### src/rtl/frame_scroll_scheduler.sv
// Frame scroll scheduler: once per frame it decides whether the world must scroll, sweeps
// every platform slot through the update handshake, then shifts the doodle and scores the scroll.
module frame_scroll_scheduler #(
  parameter int SCROLL_LINE = 200,
  parameter int MAX_STEP    = 8,
  parameter int N_PLAT      = 93
) (
  input  logic       clk,
  input  logic       rst,
  input  logic       frame_start,
  input  logic [9:0] doodle_y,
  input  logic       doodle_falling,
  output logic       upd_req,
  output logic [6:0] upd_idx,
  output logic [3:0] upd_dy,
  input  logic       upd_ack,
  output logic       doodle_shift,
  output logic       busy,
  output logic [15:0] score,
  output logic       overrun
);

  typedef enum logic [1:0] {
    IDLE  = 2'd0,
    CALC  = 2'd1,
    SWEEP = 2'd2,
    DONE  = 2'd3
  } state_t;

  localparam logic [9:0] SCROLL_LINE_C = 10'(SCROLL_LINE);
  localparam logic [9:0] MAX_STEP_C    = 10'(MAX_STEP);
  localparam logic [6:0] LAST_IDX_C    = 7'(N_PLAT - 1);

  state_t      state_r;
  state_t      next_state_s;
  logic [9:0]  y_r;
  logic        trigger_s;
  logic        handshake_s;
  logic        last_s;
  logic        upd_req_s;
  logic        doodle_shift_s;
  logic        busy_s;

  // Scroll amount: distance above the scroll line, capped at the per-frame maximum.
  function automatic logic [3:0] calc_dy(input logic [9:0] y);
    logic [9:0] gap;
    gap = SCROLL_LINE_C - y;
    if (gap > MAX_STEP_C) begin
      calc_dy = 4'(MAX_STEP_C);
    end else begin
      calc_dy = 4'(gap);
    end
  endfunction

  function automatic logic [15:0] sat_add(input logic [15:0] a, input logic [3:0] b);
    logic [16:0] sum;
    sum = {1'b0, a} + {13'd0, b};
    if (sum[16]) begin
      sat_add = 16'hFFFF;
    end else begin
      sat_add = sum[15:0];
    end
  endfunction

  assign trigger_s   = frame_start && !doodle_falling && (doodle_y < SCROLL_LINE_C);
  assign handshake_s = upd_req && upd_ack;
  assign last_s      = (upd_idx == LAST_IDX_C);

  // State register.
  always_ff @(posedge clk or negedge rst) begin
    if (!rst) begin
      state_r <= IDLE;
    end else begin
      state_r <= next_state_s;
    end
  end

  // Next-state logic.
  always_comb begin
    next_state_s = state_r;
    case (state_r)
      IDLE: begin
        if (trigger_s) begin
          next_state_s = CALC;
        end else begin
          next_state_s = IDLE;
        end
      end
      CALC: next_state_s = SWEEP;
      SWEEP: begin
        if (handshake_s && last_s) begin
          next_state_s = DONE;
        end else begin
          next_state_s = SWEEP;
        end
      end
      DONE:    next_state_s = IDLE;
      default: next_state_s = IDLE;
    endcase
  end

  // Output decode from the upcoming state so the control outputs leave flops.
  always_comb begin
    upd_req_s      = 1'b0;
    doodle_shift_s = 1'b0;
    busy_s         = 1'b1;
    case (next_state_s)
      IDLE:    busy_s = 1'b0;
      CALC:    busy_s = 1'b1;
      SWEEP:   upd_req_s = 1'b1;
      DONE:    doodle_shift_s = 1'b1;
      default: busy_s = 1'b0;
    endcase
  end

  // Registered control outputs.
  always_ff @(posedge clk or negedge rst) begin
    if (!rst) begin
      upd_req      <= 1'b0;
      doodle_shift <= 1'b0;
      busy         <= 1'b0;
    end else begin
      upd_req      <= upd_req_s;
      doodle_shift <= doodle_shift_s;
      busy         <= busy_s;
    end
  end

  // Datapath: sampled height, sweep index, scroll amount, score and the sticky overrun flag.
  always_ff @(posedge clk or negedge rst) begin
    if (!rst) begin
      y_r     <= 10'd0;
      upd_idx <= 7'd0;
      upd_dy  <= 4'd0;
      score   <= 16'd0;
      overrun <= 1'b0;
    end else begin
      if ((state_r == IDLE) && trigger_s) begin
        y_r <= doodle_y;
      end
      if (state_r == CALC) begin
        upd_dy  <= calc_dy(y_r);
        upd_idx <= 7'd0;
      end else if ((state_r == SWEEP) && handshake_s && !last_s) begin
        upd_idx <= upd_idx + 7'd1;
      end
      if (state_r == DONE) begin
        score <= sat_add(score, upd_dy);
      end
      if (frame_start && busy) begin
        overrun <= 1'b1;
      end
    end
  end

endmodule
### config.mk
export PLATFORM = asap7
export DESIGN_NAME = frame_scroll_scheduler
export DESIGN_NICKNAME = d
export VERILOG_FILES = /design/src/rtl/frame_scroll_scheduler.sv
export SDC_FILE = /design/constraint.sdc
export NUM_CORES = 1
export LEC_CHECK = 0
export BUFFER_PORTS_ARGS = -buffer_cell BUFx3_ASAP7_75t_R
export CAP_MARGIN = 20
export CORE_ASPECT_RATIO = 0.9
export CORE_MARGIN = 2
export CORE_UTILIZATION = 57
export CORNER = TC
export CTS_CLUSTER_DIAMETER = 50
export DETAILED_ROUTE_END_ITERATION = 8
export PLACE_DENSITY_LB_ADDON = 0.08
export SLEW_MARGIN = 20
export SYNTH_ARGS = -nofsm -noshare
export SYNTH_HDL_FRONTEND = slang
export SYNTH_SLANG_ARGS = --single-unit
### constraint.sdc
# times in ps, capacitances in fF
create_clock -name clk -period 415 [get_ports clk]
set_clock_uncertainty 20 [all_clocks]
set_input_delay 41.5 -clock clk [delete_from_list [all_inputs] [get_ports clk]]
set_output_delay 41.5 -clock clk [all_outputs]
set_load 1 [all_outputs]
* After elaboration in Yosys (flattened, before gate mapping)
Index checks and enable logic that the tools add are counted.
** Word-level totals
- Bits in registers :: 43
- Bits of input ports :: 15
- Output and inout port bits :: 31
- Logic and storage cells :: 43
** Operators by class
- Add/sub/neg operators :: 3
- $lt $le $gt $ge :: 2
- Eq/ne operators :: 6
- Multiplexer cells :: 10
- Reduce and logical (&&, ||, !) cells :: 13
** Operator list (number)
- adder 16 x 4 -> 17 bit :: 1
- 2-to-1 mux 16 bit :: 1
- 2-to-1 mux 7 bit :: 2
- > comparator 10 x 4 -> 1 bit (second input constant) :: 1
- < comparator 10 x 8 -> 1 bit (second input constant) :: 1
- subtractor 8 x 10 -> 10 bit (first input constant) :: 1
- == test 2 bit (second input constant) :: 4
- logical AND 1 bit :: 8
- case mux 2 bit (4 select lines) :: 1
- adder 7 x 1 -> 7 bit (second input constant) :: 1
- == test 7 bit (second input constant) :: 1
- 2-to-1 mux 1 bit :: 5
- logical NOT 2 bit :: 2
- 2-to-1 mux 4 bit :: 1
- == test 2 x 1 -> 1 bit (second input constant) :: 1
- logical NOT 1 bit :: 2
- nonzero test 2 bit :: 1

* Logic depth before layout (Yosys ltp)
Gate-level depths: netlist (run 1).
- Word-level depth :: 7
- Gate-level depth with buffers :: 8
- Mapped depth without buffers :: 6

* Worst setup path after synthesis (run 1)
OpenSTA, ideal clock, no wires.
- Path kind :: reg-to-reg
- From :: register upd_dy[0]
- To :: register score[14]
- Setup time :: 24.9 ps
- Data arrival time :: 276.6 ps
- Required time :: 370.1 ps
- Slack :: 93.5 ps
- Stages on the path, launching flop included :: 7
- Path buffers :: 0
- Clock period less this slack :: 321.5 ps
- Cells stage by stage :: DFFASRHQNx1 OR2x2 FAx1 OA211x2 NOR2x1 OR5x1 AOI21x1
** Between the ends
- Cells in the longest elaborated chain, start to end :: 2
** RTL lines
- start, declared :: RTL line 15 : output logic [3:0] upd_dy,
- start signal, assigned :: RTL line 142 : upd_dy <= calc_dy(y_r);
- adder 16 x 4 -> 17 bit :: RTL line 57 : sum = {1'b0, a} + {13'd0, b};
- 2-to-1 mux 16 bit :: RTL line 58 : if (sum[16]) begin
- end signal, assigned :: RTL line 148 : score <= sat_add(score, upd_dy);
- end, declared :: RTL line 19 : output logic [15:0] score,
No other way between the ends.
A chain may end at the register's enable or synchronous reset.

* Final worst setup path (run 1)
Ends and elaborated chain as after synthesis.

==> results of run 1 <==
==> final cells by class <==
class,count,share of cell area [%]
clock buffers,6,1.01
clock inverters,1,0.168
inverters,41,4.27
multi-input cells,147,36.0
flip-flops and latches,43,37.6
well taps,52,3.50
tie cells,43,4.34
repair buffers,69,13.2
==> layout by cell type, fill, tap and decap left out, types with 2 or more instances in the layout <==
| master | count |
|---|---|
| BUFx3 | 46 |
| DFFASRHQNx1 | 43 |
| TIEHIx1 | 43 |
| INVx1 | 38 |
| BUFx2 | 29 |
| AO21x1 | 19 |
| NOR2x1 | 18 |
| OR2x2 | 10 |
| AND2x2 | 9 |
| OR3x1 | 8 |
| AOI21x1 | 8 |
| OR4x1 | 8 |
| OAI21x1 | 8 |
| OA21x2 | 8 |
| AND3x1 | 7 |
| NAND2x1 | 6 |
| XNOR2x2 | 6 |
| AND4x1 | 5 |
| OA211x2 | 5 |
| OR5x1 | 4 |
| OAI22x1 | 3 |
| OA22x2 | 3 |
| INVx2 | 2 |
| XOR2x2 | 2 |
| AND5x1 | 2 |
| INVx3 | 2 |
==> through the flow <==
stage,instance area (um^2),hold WS (ps),power (uW),std cells,setup slack [ps]
after floorplan,36.2,0.337,294,280,93.5
after global placement,41.2,37.6,328,372,85.2
after detailed placement,41.2,39.7,331,372,81.1
after CTS,43.3,2.34,385,401,79.6
after global routing,43.3,2.90,399,402,70.6
final,43.3,5.58,385,402,77.6
==> power by group through the flow <==
stage	clock network [uW]	registers, uW	logic, uW
finish	53.6	177	154
floorplan	0	169	125
global placement	0	180	148
global route	57.5	180	162
detailed placement	0	181	150
CTS	53.6	177	154
==> kinds of logic after synthesis <==
kind of cell,Yosys count,synth area share (%)
fa+ha+maj,1,0.594
other cells,1,0.127
flops,43,47.5
xor+xnor,9,4.25
buf+inv,47,7.01
compound gates,57,18.5
simple gates,80,22.0
==> sequential cells by signal, summed over array words and instances, names as in the netlist <==
name          count
overrun           1
upd_dy            4
upd_req           1
busy              1
state_r           2
upd_idx           7
doodle_shift      1
score            16
y_r              10
==> metal layers <==
layer | vias up | track usage [%] | routed length [um]
M7 | - | 0 | 0
M6 | 0 | 0 | 0
M5 | 0 | 1.33 | 18
M4 | 30 | 2.71 | 71
M3 | 162 | 13.6 | 355
M2 | 1398 | 12.4 | 238
M1 | 976 | - | -
==> tightest hold or removal path: cells and delay by family <==
family | cells | cell delay (ps)
buffers and inverters | 4 | 69
==> repair_timing <==
| action | CTS | global route |
|---|---|---|
| setup buffers | 0 | 0 |
| hold endpoints to repair | 52 | 1 |
| hold buffers | 22 | 1 |
==> worst paths after layout <==
path / endpoint / start / slack (ps) / cells past startpoint
hold reg to reg: y_r[8] / y_r[8] / 38 / 1
setup reg to reg: score[14] / upd_dy[0] / 78 / 6
min in group clk: y_r[2] / doodle_y[2] / 14 / 4
setup / recovery: score[14] / upd_dy[0] / 78 / 6
max in group asynchronous: score[14] / rst / 270 / 5
hold / removal: upd_dy[2] / rst / 6 / 4
==> impl_metrics.toml, run 1 <==
[sta]
min_period_over_period_pct = 81.3
tns_ps = 0
setup_viol = 0
worstMarginPinSlew_ps = 164
max_freq_mhz = 2960
final_max_slew_viol_count = 0
rsz0062_at_grt = "false"
hold_violations = 0
slew_headroom_pct = 48.9
finalCriticalPeriod_ps = 337

[yosys]
async_flop_share_pct = 100
yosys_warnings = 1
ys_top_cells_by_area = "DFFASRHQNx1 (47%), AO21x1 (4.8%), INVx1 (4.8%)"
ys_ff_latch = 43
yosysTopAreaCell = "DFFASRHQNx1"
yosysSeqAreaShare_pct = 47.5
yosysUniqueCellTypes = 35
synth_cells = 238
yosysTopAreaCellShare_pct = 47.5
syn_avg_cell_area_um2 = 0.144
synthMostInstantiatedCell = "DFFASRHQNx1"
synthTopCellsByCount = "DFFASRHQNx1 (43), INVx1 (38), AO21x1 (19)"
netlist_area_um2 = 34.3
synth_flop_cell = "DFFASRHQNx1"

[drt]
via_count = 2566
post_drt_wl_per_cell_um = 1.70
drt-vias-per-instance = 6.38
drt_pre_antenna_iters = 3
drc = 0
totalWireLength_um = 684
ant_nets = 0
drt_iter0_markers = 76

[pwr]
ir_drop_mv = 2.25
p_per_area_nw_per_um2 = 8880
p_comb_share_pct = 39.9
power.leakage_uw = 0.0326
p_clk_share_pct = 13.9
p_seq_share_pct = 46.1
p_int_uw = 242
sw_frac_of_total_pct = 37.2
switchingPower_uw = 143

[global_route]
grt_pass1_vias = 2376
grt_use_total_pct = 6.20
grt_pass1_wl_mm = 1.12
grt_max_degree = 36
gr-total-overflow = 0

[floorplanning]
row_count = 26
coreArea_um2 = 56.9
chipWidth_um = 12.2
start_util_pct = 60.4
dieArea_um2 = 138
die_h_um = 11.4
ios = 46

[worst_setup_path]
crit_fanout = 7
worstSetupStartpointType = "register"
endpoint_kind = "register"
critPathTopFamily = "simple AND/OR/NAND/NOR gates"
worstSetupPathType = "register to register"
crit_slowest_cell = "DFFASRHQNx1"
worstPathCellList = "OR2x2, FAx1, OA211x2, NOR2x1, OR5x1, AOI21x1"
cp.buffers_inverters = 0
crit_required_ps = 431
arrival_ps = 354
critPathMaxStageDelay_ps = 84

[clocking]
htreeDepth = 2
cts_resized = 0
clkTransAtPathRegs_ps = 35
cts_buffers = 5
cts_tree = "done"
clock-sinks = 43
clock_latency_ps = 54
clockBufferDepth = 2
cts-root-buf = "BUFx2"

[layout]
synthToLayoutAreaGrowth_pct = 26.2
regArea_um2 = 16.3
n_fill_cell = 278
nets = 366
drive_above_1_share_pct = 35.7
multi_input_area_um2 = 15.6
antenna_cells = 0
final_util_pct = 76.2

[placed_design]
place.gp.congestion = 0.568
numPortBuffers = 45
dp_hpwl_um = 512

[status]
status = "finished, final reports clean"

[min_path]
min_path_type = "primary input to asynchronous set/reset pin"

[run]
drv_cap = 0
Note: power is estimated with default switching activity, not from simulation.
==> run 2: changes to the inputs <==
--- a/config.mk
+++ b/config.mk
@@ -9,7 +9,7 @@
 export CAP_MARGIN = 20
 export CORE_ASPECT_RATIO = 0.9
 export CORE_MARGIN = 2
-export CORE_UTILIZATION = 57
+export CORE_UTILIZATION = 51
 export CORNER = TC
 export CTS_CLUSTER_DIAMETER = 50
 export DETAILED_ROUTE_END_ITERATION = 8
==> constraint.sdc (replaced) <==
# times in ps, capacitances in fF
create_clock -name clk -period 300 [get_ports clk]
set_clock_uncertainty 20 [all_clocks]
set_input_delay 30 -clock clk [delete_from_list [all_inputs] [get_ports clk]]
set_output_delay 30 -clock clk [all_outputs]
set_load 1 [all_outputs]
==> run 2 against run 1 <==
Compared with the run above:
- total power increased by 51%
- sequential power is 31% higher
- critical path type unchanged
- via count increased by 5.3%
- wire length rose by 5.3%
- die area grew 7.7%
- critical path depth unchanged
- cell area up 8.9%
- fmax increased by 13%
- utilization fell by 3.5 points
- count of clock-buffer cells in the layout increased by 1
- combinational power increased by 66%
- register-to-register slack got worse by 75 ps
==> impl_metrics.toml, run 2 (synthesized netlist as in run 1, its figures left out) <==
[status]
status = "finished, final reports clean"

[floorplanning]
ios = 46
die_h_um = 11.8
start_util_pct = 52.9
dieArea_um2 = 149
row_count = 28
chipWidth_um = 12.6
coreArea_um2 = 64.9

[drt]
totalWireLength_um = 720
drt-vias-per-instance = 6.10
drt_iter0_markers = 121
ant_nets = 0
drc = 0
drt_pre_antenna_iters = 3
via_count = 2703
post_drt_wl_per_cell_um = 1.63

[layout]
synthToLayoutAreaGrowth_pct = 37.5
final_common_cell = "BUFx3"
largest_reg_flops = 16
final_util_pct = 72.7
nets = 403
n_fill_cell = 376
reg_top3 = "score (16), y_r (10), upd_idx (7)"
largest_register = "score"
drive_above_1_share_pct = 42.4
antenna_cells = 0
final_cell_mix = "BUFx3 (74), DFFASRHQNx1 (43), TIEHIx1 (43)"

[clocking]
clock_latency_ps = 55
cts-root-buf = "BUFx2"
htreeDepth = 2
cts_buffers = 5
cts_tree = "done"
clockBufferDepth = 2
clkTransAtPathRegs_ps = 37
clock-sinks = 43

[worst_setup_path]
arrival_ps = 316
crit_fanout = 4
reg2reg_to = "score[5]"
worstSetupPathType = "register to register"
critPathMaxStageDelay_ps = 66
r2r_cells = 6
worstPathCellList = "OR2x2, FAx1, OA211x2, OA211x2, OR2x2, OA21x2"
crit_required_ps = 318
crit_slowest_cell = "DFFASRHQNx1"
rr_startpoint = "upd_dy[0]"
rrSetupSlack_ps = 3
endpoint_kind = "register"
worstSetupStartpointType = "register"

[sta]
final_max_slew_viol_count = 0
min_period_over_period_pct = 99.2
rsz0062_at_grt = "true"
slew_headroom_pct = 41.5
worstMarginPinSlew_ps = 187
finalCriticalPeriod_ps = 297
setup_viol = 0
hold_violations = 0
max_freq_mhz = 3360
hold_slack_ps = 11.0

[min_path]
worstHoldStart = "upd_ack"
holdPathEnd = "doodle_shift"
min_path_type = "primary input to register"
whs_path_depth = 4

[pwr]
p_per_area_nw_per_um2 = 12300
ir_drop_mv = 3.04
power.leakage_uw = 0.0394

[placed_design]
numPortBuffers = 45
dp_hpwl_um = 528
place.gp.congestion = 0.542

[global_route]
gr-total-overflow = 0
grt_pass1_wl_mm = 1.16
grt_use_total_pct = 5.88
grt_max_degree = 44
grt_pass1_vias = 2520

[run]
drv_cap = 0
## run 2: metal layers
metal	GRT usage [%]	wire (um)
M2	12.0	242
M4	2.48	74
M7	0	0
M6	0	0
M3	12.6	381
M5	1.44	20
## run 2: layout make-up
cell class | count | area (um^2) | area share (%)
tie cells | 43 | 1.88 | 3.98
flip-flops and latches | 43 | 16.3 | 34.5
inverters | 41 | 1.85 | 3.92
well taps | 56 | 1.63 | 3.46
multi-input cells | 148 | 16.0 | 33.9
repair buffers | 105 | 8.81 | 18.7
clock buffers | 7 | 0.744 | 1.58
## run 2: worst max path at each step
stage / from / endpoint / slack, ps / cells after the start
2_1_floorplan: upd_dy[0] / score[7] / -15 / 7
5_1_grt: upd_dy[0] / score[1] / -4 / 6
6_report: upd_dy[0] / score[5] / 3 / 6
3_5_place_dp: score[0] / score[10] / -7 / 6
3_3_place_gp: score[0] / score[0] / -2 / 6
4_1_cts: score[0] / score[1] / 0.7 / 6
## run 2: repair_timing
item                                   4_1_cts  5_1_grt
hold buffers                                22        8
endpoints found under the hold margin       54        8
setup endpoints to repair                   10       11
setup buffers                                1        3
gates cloned                                 1        0
gates resized for setup                      0        2
pin swaps                                    4        7
## run 2: critical path, delay by kind of cell, from the launching register on
family	cells	cell delay, ps
adder cells (fa/ha/maj)	1	35
AND/OR/NAND/NOR	2	55
flip-flops	1	66
AO/OA/AOI/OAI	3	106
## run 2: metrics by stage
step | cells | total power (uW) | setup TNS (ps) | worst slack (ps) | instance area [um^2]
after floorplan | 280 | 408 | -150 | -15.2 | 36.5
after global placement | 401 | 477 | -8.33 | -2.14 | 43.7
after detailed placement | 401 | 480 | -25.1 | -7.09 | 43.7
after CTS | 432 | 580 | 0 | 0.696 | 46.2
after global routing | 443 | 606 | -8.85 | -3.71 | 47.2
final | 443 | 582 | 0 | 2.53 | 47.2
## run 2: power breakdown
group | switching, uW | internal [uW] | leakage [uW]
Clock | 52.4 | 42.1 | 0.000887
Combinational | 105 | 150 | 0.0318
Sequential | 44.9 | 188 | 0.00673
Total | 203 | 379 | 0.0394
==> run 3: changes to the inputs <==
--- a/config.mk
+++ b/config.mk
@@ -8,7 +8,7 @@
 export BUFFER_PORTS_ARGS = -buffer_cell BUFx3_ASAP7_75t_R
 export CAP_MARGIN = 20
 export CORE_ASPECT_RATIO = 0.9
-export CORE_MARGIN = 2
+export CORE_MARGIN = 3
 export CORE_UTILIZATION = 51
 export CORNER = TC
 export CTS_CLUSTER_DIAMETER = 50
==> run 3 against run 2 <==
Compared with the run above:
- worst hold slack worse by 6.1 ps
- global-route usage fell by 1.1 points
- wire length grew 7.9%
- first-iteration DRC count down 32%
- sequential power hardly changed
- fmax down 0.64%
- count of clock-buffer cells in the layout is 1 lower
- flip-flop and latch count unchanged
- cell count grew 0.45%
- non-clock buffer count is 3 higher
- sequential share of layout area down 0.14 points
- highest routed layer unchanged
==> impl_metrics.toml, run 3 (synthesized netlist as in run 1, its figures left out) <==
[worst_setup_path]
worstSetupStartpointType = "register"
worstSetupPathType = "register to register"
crit_required_ps = 317
rrSetupSlack_ps = 0.6
critPathMaxStageDelay_ps = 66
rr_startpoint = "upd_dy[0]"
reg2reg_to = "score[9]"
arrival_ps = 317
endpoint_kind = "register"
cp.buffers_inverters = 0
crit_slowest_cell = "DFFASRHQNx1"
crit_path_frequent_cell = "OA211x2"
crit_fanout = 5
worstPathCellList = "OR2x2, FAx1, OA211x2, OA211x2, OA21x2, AOI21x1"
cp.depth = 6
critPathTopFamily = "compound AO/OA/AOI/OAI gates"
r2r_cells = 6

[floorplanning]
dieArea_um2 = 202
start_util_pct = 54.9
row_count = 27
die_h_um = 13.8
ios = 46
chipWidth_um = 14.6
coreArea_um2 = 62.6

[drt]
via_count = 2707
post_drt_wl_per_cell_um = 1.75
drt_iter0_markers = 82
drt-vias-per-instance = 6.08
ant_nets = 0
drc = 0
drt_pre_antenna_iters = 4
m3WireLength_um = 410
dr_wl_m4_um = 83
m2_length_um = 263
totalWireLength_um = 777

[layout]
synthToLayoutAreaGrowth_pct = 38.0
antenna_cells = 0
reg_top3 = "score (16), y_r (10), upd_idx (7)"
nets = 406
final_area_um2 = 47.4
n_fill_cell = 321
largest_register = "score"
final_cell_mix = "BUFx3 (76), DFFASRHQNx1 (43), TIEHIx1 (43)"
drive_above_1_share_pct = 43.0
final_common_cell = "BUFx3"
largest_reg_flops = 16

[min_path]
whs_path_depth = 6
min_path_type = "primary input to register"
worstHoldStart = "doodle_y[9]"
holdPathEnd = "state_r[0]"

[status]
status = "finished, final reports clean"

[clocking]
clkTransAtPathRegs_ps = 42
cts_tree = "done"
htreeDepth = 2
clock-sinks = 43
cts-root-buf = "BUFx2"
clock_latency_ps = 56
clockBufferDepth = 2
cts_buffers = 5

[sta]
final_max_slew_viol_count = 0
setup_viol = 0
hold_violations = 0
min_period_over_period_pct = 99.8
worstMarginPinSlew_ps = 199
max_freq_mhz = 3340
finalCriticalPeriod_ps = 299
rsz0062_at_grt = "true"
tns_ps = 0
timing.final.ws_setup_ps = 0.619
slew_headroom_pct = 37.8

[placed_design]
numPortBuffers = 45
place.gp.congestion = 0.547
placed_cell_area_um2 = 43.8
pre_cts_slack_ps = -5.59
dp_hpwl_um = 582

[global_route]
grt_pass1_vias = 2657
gr-total-overflow = 0
grt_max_degree = 44
grt_pass1_wl_mm = 1.26
grt_use_total_pct = 4.79

[pwr]
power.leakage_uw = 0.0400
p_per_area_nw_per_um2 = 12500
ir_drop_mv = 3.27

[run]
drv_cap = 0
[run 3: cell count changes in the layout (fill, tap and decap cells not counted), sizes merged]
cell  delta
BUF      +2
INV      +2
[run 3: worst min-delay path, delay by kind of cell]
family                 cells  cell delay [ps]
buffers and inverters      4               41
and+or+nand+nor            1               19
AOI/OAI and AO/OA          1               12
[run 3: metrics by stage]
step / cells / power [uW] / hold WS (ps) / utilization, %
global placement: 400 / 476 / 33.5 / 70.0
finish: 445 / 591 / 4.93 / 75.7
global route: 445 / 616 / 2.53 / 75.7
CTS: 443 / 593 / 3.41 / 75.4
detailed placement: 400 / 478 / 33.5 / 70.0
floorplan: 280 / 408 / -11.2 / -
[run 3: metal layers]
layer	part of all wire, %	GRT usage, %
M7	0	0
M6	0	0
M5	2.6	1.11
M4	11	2.61
M3	53	10.5
M2	34	8.86
[run 3: layout make-up]
cell class / instances / area, um^2 / share of cell area, %
sequential: 43 / 16.3 / 34.4
multi-input combinational: 148 / 16.0 / 33.7
timing repair buffer: 108 / 9.05 / 19.1
tie: 43 / 1.88 / 3.97
inverter: 41 / 1.85 / 3.91
tap: 54 / 1.57 / 3.32
clock buffer: 6 / 0.569 / 1.20
clock inverter: 2 / 0.175 / 0.369
[run 3: timing repair]
action,CTS,global route
pin swaps,6,8
setup endpoints to repair,11,16
hold endpoints to repair,55,0
gates resized for setup,1,0
hold buffers,31,0
setup buffers,3,2
gates cloned,1,0
[run 3: worst max path at each step]
| stage | start | endpoint | slack, ps |
|---|---|---|---|
| finish | upd_dy[0] | score[9] | 0.6 |
| global route | upd_dy[0] | score[9] | -9 |
| CTS | score[0] | score[1] | 0.3 |
| detailed placement | upd_dy[1] | score[9] | -6 |
| global placement | upd_dy[1] | score[7] | -0.4 |
| floorplan | upd_dy[0] | score[7] | -15 |
[run 3: where the power goes]
part | switching [uW] | leakage [uW] | total [uW] | internal [uW]
sequential | 45.5 | 0.00673 | 233 | 187
clock | 57.7 | 0.000853 | 91.9 | 34.3
combinational | 109 | 0.0324 | 266 | 158
